## src/rtl/uart_rx_even_if.sv

```systemverilog
// Received-byte handshake bundle: byte, status flags, valid/ready.
interface uart_rx_even_if;
    logic [7:0] rx_data;
    logic       rx_valid;
    logic       rx_ready;
    logic       parity_err;
    logic       frame_err;
    logic       overrun;

    modport master (
        output rx_data, rx_valid, parity_err, frame_err, overrun,
        input  rx_ready
    );

    modport slave (
        input  rx_data, rx_valid, parity_err, frame_err, overrun,
        output rx_ready
    );
endinterface

```

## src/rtl/uart_rx_even.sv

```systemverilog
// UART receiver, 16x oversampled, 8N1 (8E1 when UART_RX_PARITY_EN is defined).
// Latency: byte presented the cycle after the stop-bit majority sample.
// Backpressure: one-byte holding register; a byte completing while it is full is dropped and flags overrun.
module uart_rx_even #(
    parameter int OVS_DIV = 326
) (
    input  logic            clk50m,
    input  logic            rst,
    input  logic            rxd,
    uart_rx_even_if.master  rx_if
);

    localparam logic [2:0] S_IDLE   = 3'd0;
    localparam logic [2:0] S_START  = 3'd1;
    localparam logic [2:0] S_DATA   = 3'd2;
`ifdef UART_RX_PARITY_EN
    localparam logic [2:0] S_PARITY = 3'd3;
`endif
    localparam logic [2:0] S_STOP   = 3'd4;
    localparam logic [2:0] S_BREAK  = 3'd5;

    logic        rxd_s1, rxd_s2, rxd_prev;
    logic [11:0] pre_cnt;
    logic        tick;
    logic [3:0]  tick_cnt;
    logic [2:0]  state;
    logic [2:0]  bit_cnt;
    logic [7:0]  shift;
    logic        smp7, smp8;
    logic        vote;
    logic        mid_tick, last_tick;
    logic        start_edge;
    logic        complete;
    logic        perr_next;

    logic [7:0]  rx_data_q;
    logic        rx_valid_q;
    logic        frame_err_q;
    logic        overrun_q;

    always_ff @(posedge clk50m or negedge rst) begin
        if (!rst) begin
            rxd_s1   <= 1'b1;
            rxd_s2   <= 1'b1;
            rxd_prev <= 1'b1;
        end else begin
            rxd_s1   <= rxd;
            rxd_s2   <= rxd_s1;
            rxd_prev <= rxd_s2;
        end
    end

    always_comb begin
        tick       = (pre_cnt == 12'(OVS_DIV - 1));
        start_edge = (state == S_IDLE) && rxd_prev && !rxd_s2;
        vote       = (smp7 & smp8) | (smp7 & rxd_s2) | (smp8 & rxd_s2);
        mid_tick   = tick && (tick_cnt == 4'd9);
        last_tick  = tick && (tick_cnt == 4'd15);
        complete   = (state == S_STOP) && mid_tick;
    end

    // Restarting the prescaler on the start edge phase-aligns ticks to the frame.
    always_ff @(posedge clk50m or negedge rst) begin
        if (!rst)
            pre_cnt <= '0;
        else if (start_edge || tick)
            pre_cnt <= '0;
        else
            pre_cnt <= pre_cnt + 12'd1;
    end

    always_ff @(posedge clk50m or negedge rst) begin
        if (!rst) begin
            state    <= S_IDLE;
            tick_cnt <= '0;
            bit_cnt  <= '0;
            shift    <= '0;
            smp7     <= 1'b1;
            smp8     <= 1'b1;
        end else begin
            if (state != S_IDLE && state != S_BREAK && tick) begin
                tick_cnt <= tick_cnt + 4'd1;
                if (tick_cnt == 4'd7) smp7 <= rxd_s2;
                if (tick_cnt == 4'd8) smp8 <= rxd_s2;
            end
            case (state)
                S_IDLE: begin
                    if (start_edge) begin
                        state    <= S_START;
                        tick_cnt <= '0;
                        bit_cnt  <= '0;
                    end
                end
                S_START: begin
                    if (mid_tick && vote)
                        state <= S_IDLE;
                    else if (last_tick)
                        state <= S_DATA;
                end
                S_DATA: begin
                    if (mid_tick)
                        shift <= {vote, shift[7:1]};
                    if (last_tick) begin
                        bit_cnt <= bit_cnt + 3'd1;
                        if (bit_cnt == 3'd7) begin
`ifdef UART_RX_PARITY_EN
                            state <= S_PARITY;
`else
                            state <= S_STOP;
`endif
                        end
                    end
                end
`ifdef UART_RX_PARITY_EN
                S_PARITY: begin
                    if (last_tick)
                        state <= S_STOP;
                end
`endif
                S_STOP: begin
                    // A low stop bit means the line may be held in break; wait for it to recover.
                    if (mid_tick)
                        state <= vote ? S_IDLE : S_BREAK;
                end
                S_BREAK: begin
                    if (rxd_s2)
                        state <= S_IDLE;
                end
                default: state <= S_IDLE;
            endcase
        end
    end

`ifdef UART_RX_PARITY_EN
    logic par_bit;
    logic parity_err_q;

    always_ff @(posedge clk50m or negedge rst) begin
        if (!rst)
            par_bit <= 1'b0;
        else if (state == S_PARITY && mid_tick)
            par_bit <= vote;
    end

    always_comb perr_next = (^shift) ^ par_bit;

    always_ff @(posedge clk50m or negedge rst) begin
        if (!rst)
            parity_err_q <= 1'b0;
        else if (complete && (!rx_valid_q || rx_if.rx_ready))
            parity_err_q <= perr_next;
    end

    assign rx_if.parity_err = parity_err_q;
`else
    always_comb perr_next = 1'b0;
    assign rx_if.parity_err = perr_next;
`endif

    always_ff @(posedge clk50m or negedge rst) begin
        if (!rst) begin
            rx_data_q   <= 8'h00;
            rx_valid_q  <= 1'b0;
            frame_err_q <= 1'b0;
            overrun_q   <= 1'b0;
        end else if (complete) begin
            if (!rx_valid_q || rx_if.rx_ready) begin
                rx_data_q   <= shift;
                frame_err_q <= !vote;
                rx_valid_q  <= 1'b1;
            end else begin
                overrun_q   <= 1'b1;
            end
        end else if (rx_valid_q && rx_if.rx_ready) begin
            rx_valid_q <= 1'b0;
            overrun_q  <= 1'b0;
        end
    end

    assign rx_if.rx_data   = rx_data_q;
    assign rx_if.rx_valid  = rx_valid_q;
    assign rx_if.frame_err = frame_err_q;
    assign rx_if.overrun   = overrun_q;

endmodule

```

## src/flat_wrapper.sv

```systemverilog
// flat-port wrapper written by rule: the top's interface ports become plain ports
module uart_rx_even_flat 
#(
    parameter int OVS_DIV = 326
)
  (clk50m, rst, rxd, rx_if_rx_data, rx_if_rx_valid, rx_if_parity_err, rx_if_frame_err, rx_if_overrun, rx_if_rx_ready);
  uart_rx_even_if rx_if_i ();
  input  logic clk50m;
  input  logic rst;
  input  logic rxd;
  output wire logic [$bits(rx_if_i.rx_data)-1:0] rx_if_rx_data;
  output wire logic [$bits(rx_if_i.rx_valid)-1:0] rx_if_rx_valid;
  output wire logic [$bits(rx_if_i.parity_err)-1:0] rx_if_parity_err;
  output wire logic [$bits(rx_if_i.frame_err)-1:0] rx_if_frame_err;
  output wire logic [$bits(rx_if_i.overrun)-1:0] rx_if_overrun;
  input wire logic [$bits(rx_if_i.rx_ready)-1:0] rx_if_rx_ready;
  assign rx_if_rx_data = rx_if_i.rx_data;
  assign rx_if_rx_valid = rx_if_i.rx_valid;
  assign rx_if_parity_err = rx_if_i.parity_err;
  assign rx_if_frame_err = rx_if_i.frame_err;
  assign rx_if_overrun = rx_if_i.overrun;
  assign rx_if_i.rx_ready = rx_if_rx_ready;
  uart_rx_even #(.OVS_DIV(OVS_DIV)) u_core (.clk50m(clk50m), .rst(rst), .rxd(rxd), .rx_if(rx_if_i));
endmodule
```

## config.mk

```make
export PLATFORM = ihp-sg13g2
export DESIGN_NAME = uart_rx_even_flat
export DESIGN_NICKNAME = d
export VERILOG_FILES = /design/src/rtl/uart_rx_even_if.sv /design/src/rtl/uart_rx_even.sv /design/src/flat_wrapper.sv
export SDC_FILE = /design/constraint.sdc
export NUM_CORES = 1
export LEC_CHECK = 0
export BUFFER_PORTS_ARGS = -buffer_cell sg13g2_buf_4
export CORE_ASPECT_RATIO = 0.75
export CORE_MARGIN = 30
export CORE_UTILIZATION = 63
export DETAILED_ROUTE_END_ITERATION = 10
export PLACE_DENSITY = 0.86
export SKIP_CTS_REPAIR_TIMING = 1
export SYNTH_ARGS = -nofsm -noshare
export SYNTH_HDL_FRONTEND = slang
export SYNTH_SLANG_ARGS = --single-unit
export TNS_END_PERCENT = 10
```

## constraint.sdc

```tcl
create_clock -name clk50m -period 2.9 [get_ports clk50m]
set_input_delay 0.29 -clock clk50m [delete_from_list [all_inputs] [get_ports clk50m]]
set_output_delay 0.29 -clock clk50m [all_outputs]
set_load 0.005 [all_outputs]
```

==> flow_metrics.env, run 1 <==
export IMPL_drt_iter0_markers=56
export IMPL_wirelength_um=5760
export IMPL_grt_pass1_vias=1596
export IMPL_numCtsBuffers=9
export IMPL_regArea_mm2=0.00225
export IMPL_numPortBuffers=14
export IMPL_clock_latency_ps=230
export IMPL_antenna_found_initial=0
export IMPL_maxCapViolations=0
export IMPL_path_clk_slew_ps=50
export IMPL_netlist_area_mm2=0.00400
export IMPL_r2r_setup_slack_ps=1200
export IMPL_grt_overflow=0
export IMPL_reg2regPathDepth=6
export IMPL_slew_headroom=0.858
export IMPL_die_h_um=129
export IMPL_outcome="completed"
export IMPL_cp_max_fo=8
export IMPL_multiInputGateArea_mm2=0.00161
export IMPL_yosysWarningCount=1
export IMPL_rr_startpoint="u_core.pre_cnt[8]"
export IMPL_ys_ff_latch=46
export IMPL_fmax_mhz=588
export IMPL_synth_distinct_cells=34
export IMPL_dp_final_hpwl_um=4420
export IMPL_route_detailed_drc=0
export IMPL_wire_per_inst_um=24.1
export IMPL_synth_top_cell_by_area="dfrbpq_1"
export IMPL_finalMaxSlewViolations=0
export IMPL_route_vias_total=1495
export IMPL_clock_root_buffer="buf_4"
export IMPL_arrival_ps=1810
export IMPL_final_common_cell="dfrbpq_1"
export IMPL_ys_flop_type="dfrbpq_1"
export IMPL_netlist_instances=209
export IMPL_wl_metal2_um=3090
export IMPL_antenna_cells_inserted=0
export IMPL_die_x_um=152
export IMPL_final_cell_mix="dfrbpq_1 (46), nor2_1 (23), buf_4 (23), mux2_1 (19), o21ai_1 (15)"
export IMPL_hold_viol_final=0
export IMPL_crit_path_end_kind="register"
export IMPL_synth_avg_cell_area_um2=19.1
export IMPL_crit_required_ps=3010
export IMPL_worstMarginPinSlew_ps=357
export IMPL_finalSetupTns_ps=0
export IMPL_grt_pass1_wl_um=9720
export IMPL_drt_vias_per_instance=6.26
export IMPL_holdPathEnd="u_core.rxd_s1"
export IMPL_h_tree_depth=3
export IMPL_ant_nets=0
export IMPL_cts_tree="done"
export IMPL_final_util=0.697
export IMPL_hold_class="in2reg"
export IMPL_dr_pass1_iters=5
export IMPL_fill_cells=289
export IMPL_rsz0062_at_grt="false"
export IMPL_start_util=0.641
export IMPL_hold_start="rxd"
export IMPL_taps=0
export IMPL_num_nets_final=243
export IMPL_cts_sinks=46
export IMPL_synthTopCellsByArea="dfrbpq_1 (56%), mux2_1 (8.6%), nor2_1 (4.2%), o21ai_1 (3.4%), nand2_1 (2.5%)"
export IMPL_dp_cells=228
export IMPL_finalWeightedCongestion=0.485
export IMPL_cp_start_kind="register"
export IMPL_grt_max_degree=9
export IMPL_grtUsageTotal=0.0434
export IMPL_die_area_mm2=0.0196
export IMPL_seq_area_frac_synth=0.564
export IMPL_fanout_violations=0
export IMPL_timing_worst_setup_path_type="reg2reg"
export IMPL_instances_no_fill=239
export IMPL_drive_above_1_share=0.134
export IMPL_dr_wl_metal3_um=2550
export IMPL_netlist_area_leader_share=0.564
export IMPL_finClkSkew_ps=5.51
export IMPL_whs_path_depth=2
export IMPL_core_area_mm2=0.00624
export IMPL_wl_metal4_um=122
export IMPL_core_rowCount=18
export IMPL_pwr_density_cell_mw_per_mm2=291
export IMPL_reg2reg_to="u_core.rx_if.frame_err"
export IMPL_cellLeakagePower_nw=140
export IMPL_irDropWorstVdd_v=0.00426
export IMPL_post_route_min_period_ps=1700
export IMPL_cts_buffer_depth=2
export IMPL_setup_violations=0
export IMPL_timing_final_crit_share=0.586
export IMPL_ios=16
export IMPL_syn2layout_area_growth_pct=8.71
export IMPL_syn_nets=213
[area by class of cell]
| cell class | count | share of cell area |
|---|---|---|
| Clock buffer | 9 | 0.0301 |
| Clock inverter | 2 | 0.00250 |
| Inverter | 10 | 0.0125 |
| Multi-Input combinational cell | 146 | 0.370 |
| Sequential cell | 46 | 0.518 |
| Tie cell | 1 | 0.00167 |
| Timing Repair Buffer | 25 | 0.0651 |
[kinds of logic (layout without fill, tap and decap cells)]
family	count (synthesis)	in the layout	share of synthesized area
xor+xnor	12	12	0.0436
buf+inv	16	46	0.0327
compound gates	24	24	0.0585
simple gates	91	91	0.214
mux	19	19	0.0862
flops	46	46	0.564
other cells	1	1	0.00181
[critical path: stages, from the launching register on]
cell and delay [ps]:
dfrbpq_1 230, nor2b_2 150, nand4_1 340, or2_2 250
nor3_2 220, buf_1 210, mux2_1 190
[stage by stage]
stage          instance area [um2]  power [mW]  worst slack [ps]  hold slack, ps
6_report                      4350        1.26              1200             180
5_1_grt                       4350        1.31              1060             160
4_1_cts                       4350        1.27              1180             170
3_5_place_dp                  4210        1.03              1220             186
3_3_place_gp                  4210        1.02              1290             185
2_1_floorplan                 4000       0.997              1720             184
[state kept, by name (all words and copies together), names as in the netlist]
signal,count
u_core.smp8,1
u_core.state,3
u_core.rxd_s1,1
u_core.rx_if.rx_data,8
u_core.rx_if.rx_valid,1
u_core.bit_cnt,3
u_core.rxd_s2,1
u_core.shift,8
u_core.tick_cnt,4
u_core.pre_cnt,12
u_core.smp7,1
u_core.rxd_prev,1
u_core.rx_if.frame_err,1
u_core.rx_if.overrun,1
[synthesized netlist by cell type (4+ instances only)]
master and instances:
dfrbpq_1 46, o21ai_1 15, nor3_1 6, nand3_1 6, nand4_1 7, nor2b_2 4
and2_1 7, a21o_1 4, nand2_1 14, a21oi_1 4, inv_1 10, nor2_1 23
mux2_1 19, xor2_1 5, xnor2_1 7, nor2b_1 6
[where the power goes]
part	internal, mW	switching, mW	total, mW
Clock	0.116	0.130	0.246
Combinational	0.0391	0.0461	0.0852
Sequential	0.904	0.0296	0.934
Total	1.06	0.206	1.26
[worst max-delay path by stage]
stage               cells past startpoint               from  slack [ps]                       to
floorplan                               7  u_core.pre_cnt[8]        1720  u_core.rx_if.rx_data[1]
finish                                  6  u_core.pre_cnt[8]        1200   u_core.rx_if.frame_err
global placement                        6  u_core.pre_cnt[8]        1290  u_core.rx_if.rx_data[6]
global route                            6  u_core.pre_cnt[8]        1060  u_core.rx_if.rx_data[6]
CTS                                     6  u_core.pre_cnt[8]        1180   u_core.rx_if.frame_err
detailed placement                      6  u_core.pre_cnt[0]        1220  u_core.rx_if.rx_data[6]
[per-layer routing]
metal | track usage | part of all wire | vias to the layer above
Metal1 | - | - | 810
Metal3 | 0.0683 | 0.44 | 24
Metal4 | 0 | 0.021 | 0
Metal2 | 0.111 | 0.54 | 661
Metal5 | 0 | 0 | -
(Power assumes the default switching activity.)
==> run 2, diff against run 1 <==
--- a/config.mk
+++ b/config.mk
@@ -8,9 +8,9 @@
 export BUFFER_PORTS_ARGS = -buffer_cell sg13g2_buf_4
 export CORE_ASPECT_RATIO = 0.75
 export CORE_MARGIN = 30
-export CORE_UTILIZATION = 63
+export CORE_UTILIZATION = 53
 export DETAILED_ROUTE_END_ITERATION = 10
-export PLACE_DENSITY = 0.86
+export PLACE_DENSITY = 0.77
 export SKIP_CTS_REPAIR_TIMING = 1
 export SYNTH_ARGS = -nofsm -noshare
 export SYNTH_HDL_FRONTEND = slang
==> constraint.sdc (replaced) <==
create_clock -name clk50m -period 1.4 [get_ports clk50m]
set_input_delay 0.14 -clock clk50m [delete_from_list [all_inputs] [get_ports clk50m]]
set_output_delay 0.14 -clock clk50m [all_outputs]
set_load 0.005 [all_outputs]
==> run 2 against run 1 <==
  * Register-to-register slack worse by 1100 ps
  * Sequential share of layout area fell by 0.77 points
  * Count of clock-buffer cells in the layout stayed put
  * Worst hold slack worse by 150 ps
  * Final area is 1.5% higher
  * Sequential cell count did not move
  * Largest cell class unchanged
  * Largest power group unchanged
==> flow_metrics.env, run 2 (synthesized netlist as in run 1, its figures left out) <==
export IMPL_cts_buffer_depth=2
export IMPL_ant_nets=0
export IMPL_slew_headroom=0.888
export IMPL_pwr_density_cell_mw_per_mm2=593
export IMPL_largest_reg_flops=12
export IMPL_final_cell_mix="dfrbpq_1 (46), nor2_1 (23), buf_4 (23), mux2_1 (19)"
export IMPL_clock_root_buffer="buf_4"
export IMPL_finalWeightedCongestion=0.482
export IMPL_wire_per_inst_um=23.7
export IMPL_cellLeakagePower_nw=193
export IMPL_cts_tree="done"
export IMPL_routed_top_layer="Metal5"
export IMPL_irDropWorstVdd_v=0.00531
export IMPL_top_register="u_core.pre_cnt"
export IMPL_dp_cells=235
export IMPL_start_util=0.558
export IMPL_holdWs_ps=30.4
export IMPL_rsz0062_at_grt="false"
export IMPL_power_mw=2.62
export IMPL_rr_startpoint="u_core.pre_cnt[2]"
export IMPL_grtUsageTotal=0.0385
export IMPL_final_util=0.615
export IMPL_finalMaxSlewViolations=0
export IMPL_outcome="completed"
export IMPL_final_common_cell="dfrbpq_1"
export IMPL_die_area_mm2=0.0217
export IMPL_holdPathEnd="u_core.rxd_s1"
export IMPL_cp_start_kind="register"
export IMPL_finalSetupTns_ps=0
export IMPL_crit_path_end_kind="register"
export IMPL_grt_pass1_vias=1621
export IMPL_fanout_violations=0
export IMPL_drive_above_1_share=0.146
export IMPL_reg2reg_to="u_core.tick_cnt[2]"
export IMPL_path_clk_slew_ps=40
export IMPL_post_route_min_period_ps=1310
export IMPL_hold_class="in2reg"
export IMPL_maxCapViolations=0
export IMPL_core_rowCount=19
export IMPL_clock_latency_ps=220
export IMPL_die_x_um=160
export IMPL_drt_vias_per_instance=6.15
export IMPL_dp_final_hpwl_um=4590
export IMPL_timing_final_crit_share=0.935
export IMPL_antenna_cells_inserted=0
export IMPL_cp_max_fo=7
export IMPL_fill_cells=374
export IMPL_cts_sinks=46
export IMPL_wirelength_um=5850
export IMPL_dr_wl_metal3_um=2820
export IMPL_num_nets_final=251
export IMPL_grt_pass1_wl_um=9490
export IMPL_reg2regPathDepth=6
export IMPL_ios=16
export IMPL_h_tree_depth=3
export IMPL_route_vias_total=1519
export IMPL_die_h_um=135
export IMPL_syn2layout_area_growth_pct=10.3
export IMPL_numPortBuffers=14
export IMPL_worstMarginPinSlew_ps=281
export IMPL_taps=0
export IMPL_timing_worst_setup_path_type="reg2reg"
export IMPL_r2r_setup_slack_ps=90
export IMPL_grt_overflow=0
export IMPL_antenna_found_initial=0
export IMPL_fmax_mhz=764
export IMPL_dr_pass1_iters=4
export IMPL_wl_metal4_um=85
export IMPL_finClkSkew_ps=3.68
export IMPL_grt_max_degree=9
export IMPL_drt_iter0_markers=60
export IMPL_crit_required_ps=1510
export IMPL_core_area_mm2=0.00717
export IMPL_whs_path_depth=2
export IMPL_route_detailed_drc=0
export IMPL_numCtsBuffers=9
export IMPL_setup_violations=0
export IMPL_arrival_ps=1420
export IMPL_hold_start="rxd"
export IMPL_hold_viol_final=0
export IMPL_wl_metal2_um=2910
export IMPL_instances_no_fill=247
==> run 2: cell types whose count changed in the layout (fill, tap and decap cells not counted) <==
cell and change:
buf_1 +4, buf_2 +4
==> run 2: cell type report <==
cell class / count / area (um2) / share of cell area
Tie cell: 1 / 7.26 / 0.00164
Clock inverter: 2 / 10.9 / 0.00247
Clock buffer: 9 / 131 / 0.0296
Multi-Input combinational cell: 146 / 1610 / 0.364
Inverter: 10 / 54.4 / 0.0123
Sequential cell: 46 / 2250 / 0.511
Timing Repair Buffer: 33 / 348 / 0.0789
==> run 2: how the worst max path moves through the flow <==
stage,startpoint,endpoint,slack (ps),depth (start not counted)
6_report,u_core.pre_cnt[2],u_core.tick_cnt[2],90,6
5_1_grt,u_core.tick_cnt[3],u_core.rx_if.rx_data[0],20,6
4_1_cts,u_core.pre_cnt[8],u_core.rx_if.rx_data[0],20,6
3_5_place_dp,u_core.pre_cnt[8],u_core.rx_if.rx_data[0],40,6
3_3_place_gp,u_core.pre_cnt[2],u_core.rx_if.rx_data[0],90,6
2_1_floorplan,u_core.pre_cnt[8],u_core.rx_if.rx_data[1],220,7
==> run 2: critical path, stage by stage, from the launching register on <==
cell	delay [ps]
dfrbpq_1	230
nor2b_2	130
nand4_1	170
nand3b_1	240
buf_1	180
or4_1	210
nand2_1	40
==> run 2: metal layers <==
metal,up-vias,GRT usage
Metal1,822,-
Metal3,24,0.0684
Metal5,-,0
Metal4,2,0
Metal2,671,0.0880
==> run 2: where the power goes <==
part	internal (mW)	switching (mW)
logic	0.0846	0.0978
clock network	0.240	0.262
registers	1.87	0.0580
total	2.20	0.418
==> run 2: through the flow <==
step / worst slack [ps] / instance area (um2)
4_1_cts: 19.9 / 4400
5_1_grt: 23.5 / 4410
3_5_place_dp: 35.9 / 4260
3_3_place_gp: 89.6 / 4260
6_report: 91.4 / 4410
2_1_floorplan: 217 / 4000
==> run 3, diff against run 2 <==
--- a/config.mk
+++ b/config.mk
@@ -8,9 +8,10 @@
 export BUFFER_PORTS_ARGS = -buffer_cell sg13g2_buf_4
 export CORE_ASPECT_RATIO = 0.75
 export CORE_MARGIN = 30
-export CORE_UTILIZATION = 53
+export CORE_UTILIZATION = 45
 export DETAILED_ROUTE_END_ITERATION = 10
-export PLACE_DENSITY = 0.77
+export PLACE_DENSITY = 0.67
+export SETUP_SLACK_MARGIN = 0.1
 export SKIP_CTS_REPAIR_TIMING = 1
 export SYNTH_ARGS = -nofsm -noshare
 export SYNTH_HDL_FRONTEND = slang
==> run 3 against run 2 <==
  * First-iteration DRC count is 5.0% higher
  * Sequential power hardly changed
  * Via count is 2.8% higher
  * Highest routed layer is now Metal4
  * Global-route usage is 0.22 points lower
  * Final area is 1.9% higher
  * Sequential cell count stayed put
  * Routed wire length is 4.7% higher
  * Clock power is 4.6% higher
  * Sequential share of layout area is 0.81 points lower
  * Cell count is 1.6% higher
  * Worst hold slack better by 95 ps
  * Largest power group unchanged
==> flow_metrics.env, run 3 (synthesized netlist as in run 1, its figures left out) <==
export IMPL_numCtsBuffers=9
export IMPL_cp_start_kind="register"
export IMPL_numPortBuffers=14
export IMPL_clock_power_share=0.198
export IMPL_taps=0
export IMPL_wirelength_um=6130
export IMPL_grtUsageTotal=0.0364
export IMPL_h_tree_depth=3
export IMPL_die_x_um=169
export IMPL_route_detailed_drc=0
export IMPL_hold_viol_final=0
export IMPL_drt_vias_per_instance=6.22
export IMPL_syn2layout_area_growth_pct=12.5
export IMPL_pwr_density_cell_mw_per_mm2=592
export IMPL_metal4_usage=0
export IMPL_fanout_violations=0
export IMPL_largest_reg_flops=12
export IMPL_timing_worst_setup_path_type="reg2reg"
export IMPL_slew_headroom=0.887
export IMPL_cp_max_fo=7
export IMPL_ant_nets=0
export IMPL_use_metal3=0.0692
export IMPL_cellLeakagePower_nw=275
export IMPL_setup_violations=0
export IMPL_antenna_found_initial=0
export IMPL_clock_latency_ps=240
export IMPL_grt_use_metal2=0.0768
export IMPL_crit_required_ps=1520
export IMPL_grt_pass1_wl_um=9590
export IMPL_drive_above_1_share=0.183
export IMPL_timing_final_crit_share=0.892
export IMPL_place_ws_ps=65.6
export IMPL_cts_buffer_depth=2
export IMPL_maxCapViolations=0
export IMPL_path_clk_slew_ps=50
export IMPL_p_comb_frac=0.078
export IMPL_rsz0062_at_grt="true"
export IMPL_grt_max_degree=9
export IMPL_core_rowCount=21
export IMPL_worstMarginPinSlew_ps=282
export IMPL_intPower_mw=2.21
export IMPL_post_route_min_period_ps=1250
export IMPL_grt_overflow=0
export IMPL_final_common_cell="dfrbpq_1"
export IMPL_dp_final_hpwl_um=4530
export IMPL_pwr_share_seq=0.724
export IMPL_p_sw_uw=449
export IMPL_cts_tree="done"
export IMPL_finalMaxSlewViolations=0
export IMPL_die_h_um=142
export IMPL_finClkSkew_ps=8.05
export IMPL_cts_sinks=46
export IMPL_fmax_mhz=801
export IMPL_wire_per_inst_um=24.4
export IMPL_num_nets_final=255
export IMPL_top_register="u_core.pre_cnt"
export IMPL_p_sw_frac=0.169
export IMPL_outcome="completed"
export IMPL_fill_cells=495
export IMPL_finalWeightedCongestion=0.476
export IMPL_drt_iter0_markers=63
export IMPL_grt_busiest_layer="Metal2"
export IMPL_finalSetupTns_ps=0
export IMPL_power_mw=2.66
export IMPL_core_area_mm2=0.00861
export IMPL_clock_root_buffer="buf_4"
export IMPL_multiInputGateArea_mm2=0.00162
export IMPL_arrival_ps=1370
export IMPL_setup_ws_ps=151
export IMPL_antenna_cells_inserted=0
export IMPL_hold_class="in2async"
export IMPL_irDropWorstVdd_v=0.00644
export IMPL_route_vias_total=1562
export IMPL_grt_pass1_vias=1605
export IMPL_crit_path_end_kind="register"
export IMPL_final_cell_mix="dfrbpq_1 (42), buf_4 (24), nor2_1 (21), mux2_1 (19)"
export IMPL_regArea_mm2=0.00226
export IMPL_die_area_mm2=0.0239
export IMPL_start_util=0.464
export IMPL_ios=16
export IMPL_dr_pass1_iters=4
==> run 3: per-stage QoR <==
| stage | hold slack [ps] | util | area, um2 | std cells |
|---|---|---|---|---|
| floorplan | 184 | - | 4000 | 209 |
| global placement | 184 | 0.496 | 4270 | 236 |
| detailed placement | 187 | 0.496 | 4270 | 236 |
| CTS | 9.24 | 0.512 | 4410 | 247 |
| global route | 109 | 0.522 | 4500 | 251 |
| finish | 125 | 0.522 | 4500 | 251 |
==> run 3: metal layers <==
layer,part of all wire,wire [um]
Metal3,0.50,3080
Metal5,0,0
Metal2,0.49,2990
Metal4,0.0085,52
==> run 3: power by group through the flow <==
stage	Clock (mW)	Combinational, mW	Sequential [mW]
after floorplan	0	0.127	1.94
after global placement	0	0.192	1.94
after detailed placement	0	0.196	1.94
after CTS	0.545	0.197	1.92
after global routing	0.586	0.228	1.93
final	0.526	0.207	1.93
==> run 3: worst max-delay path, cell delays in order, from the launching register on <==
cell and delay, ps:
dfrbpq_2 220, nor2b_2 120, nand4_1 110, buf_2 110, nand3b_1 190, buf_2 160, or4_1 190, nand2_1 40
==> run 3: area by class of cell <==
cell class / instances / area share
Inverter: 10 / 0.0121
Clock inverter: 2 / 0.00242
Timing Repair Buffer: 37 / 0.0916
Multi-Input combinational cell: 146 / 0.361
Tie cell: 1 / 0.00161
Clock buffer: 9 / 0.0290
Sequential cell: 46 / 0.503
==> run 3: final timing paths <==
check / slack [ps] / to / start / depth (start not counted)
worst max-delay path: 150 / u_core.tick_cnt[2] / u_core.pre_cnt[2] / 7
worst max register to register: 150 / u_core.tick_cnt[2] / u_core.pre_cnt[2] / 7
worst min register to register: 200 / u_core.rxd_s2 / u_core.rxd_s1 / 0
worst min-delay path: 130 / u_core.rx_if.rx_data[5] / rst / 1
min in group clk50m: 150 / u_core.rx_if.overrun / rx_if_rx_ready / 3
max in group asynchronous: 860 / u_core.pre_cnt[5] / rst / 3
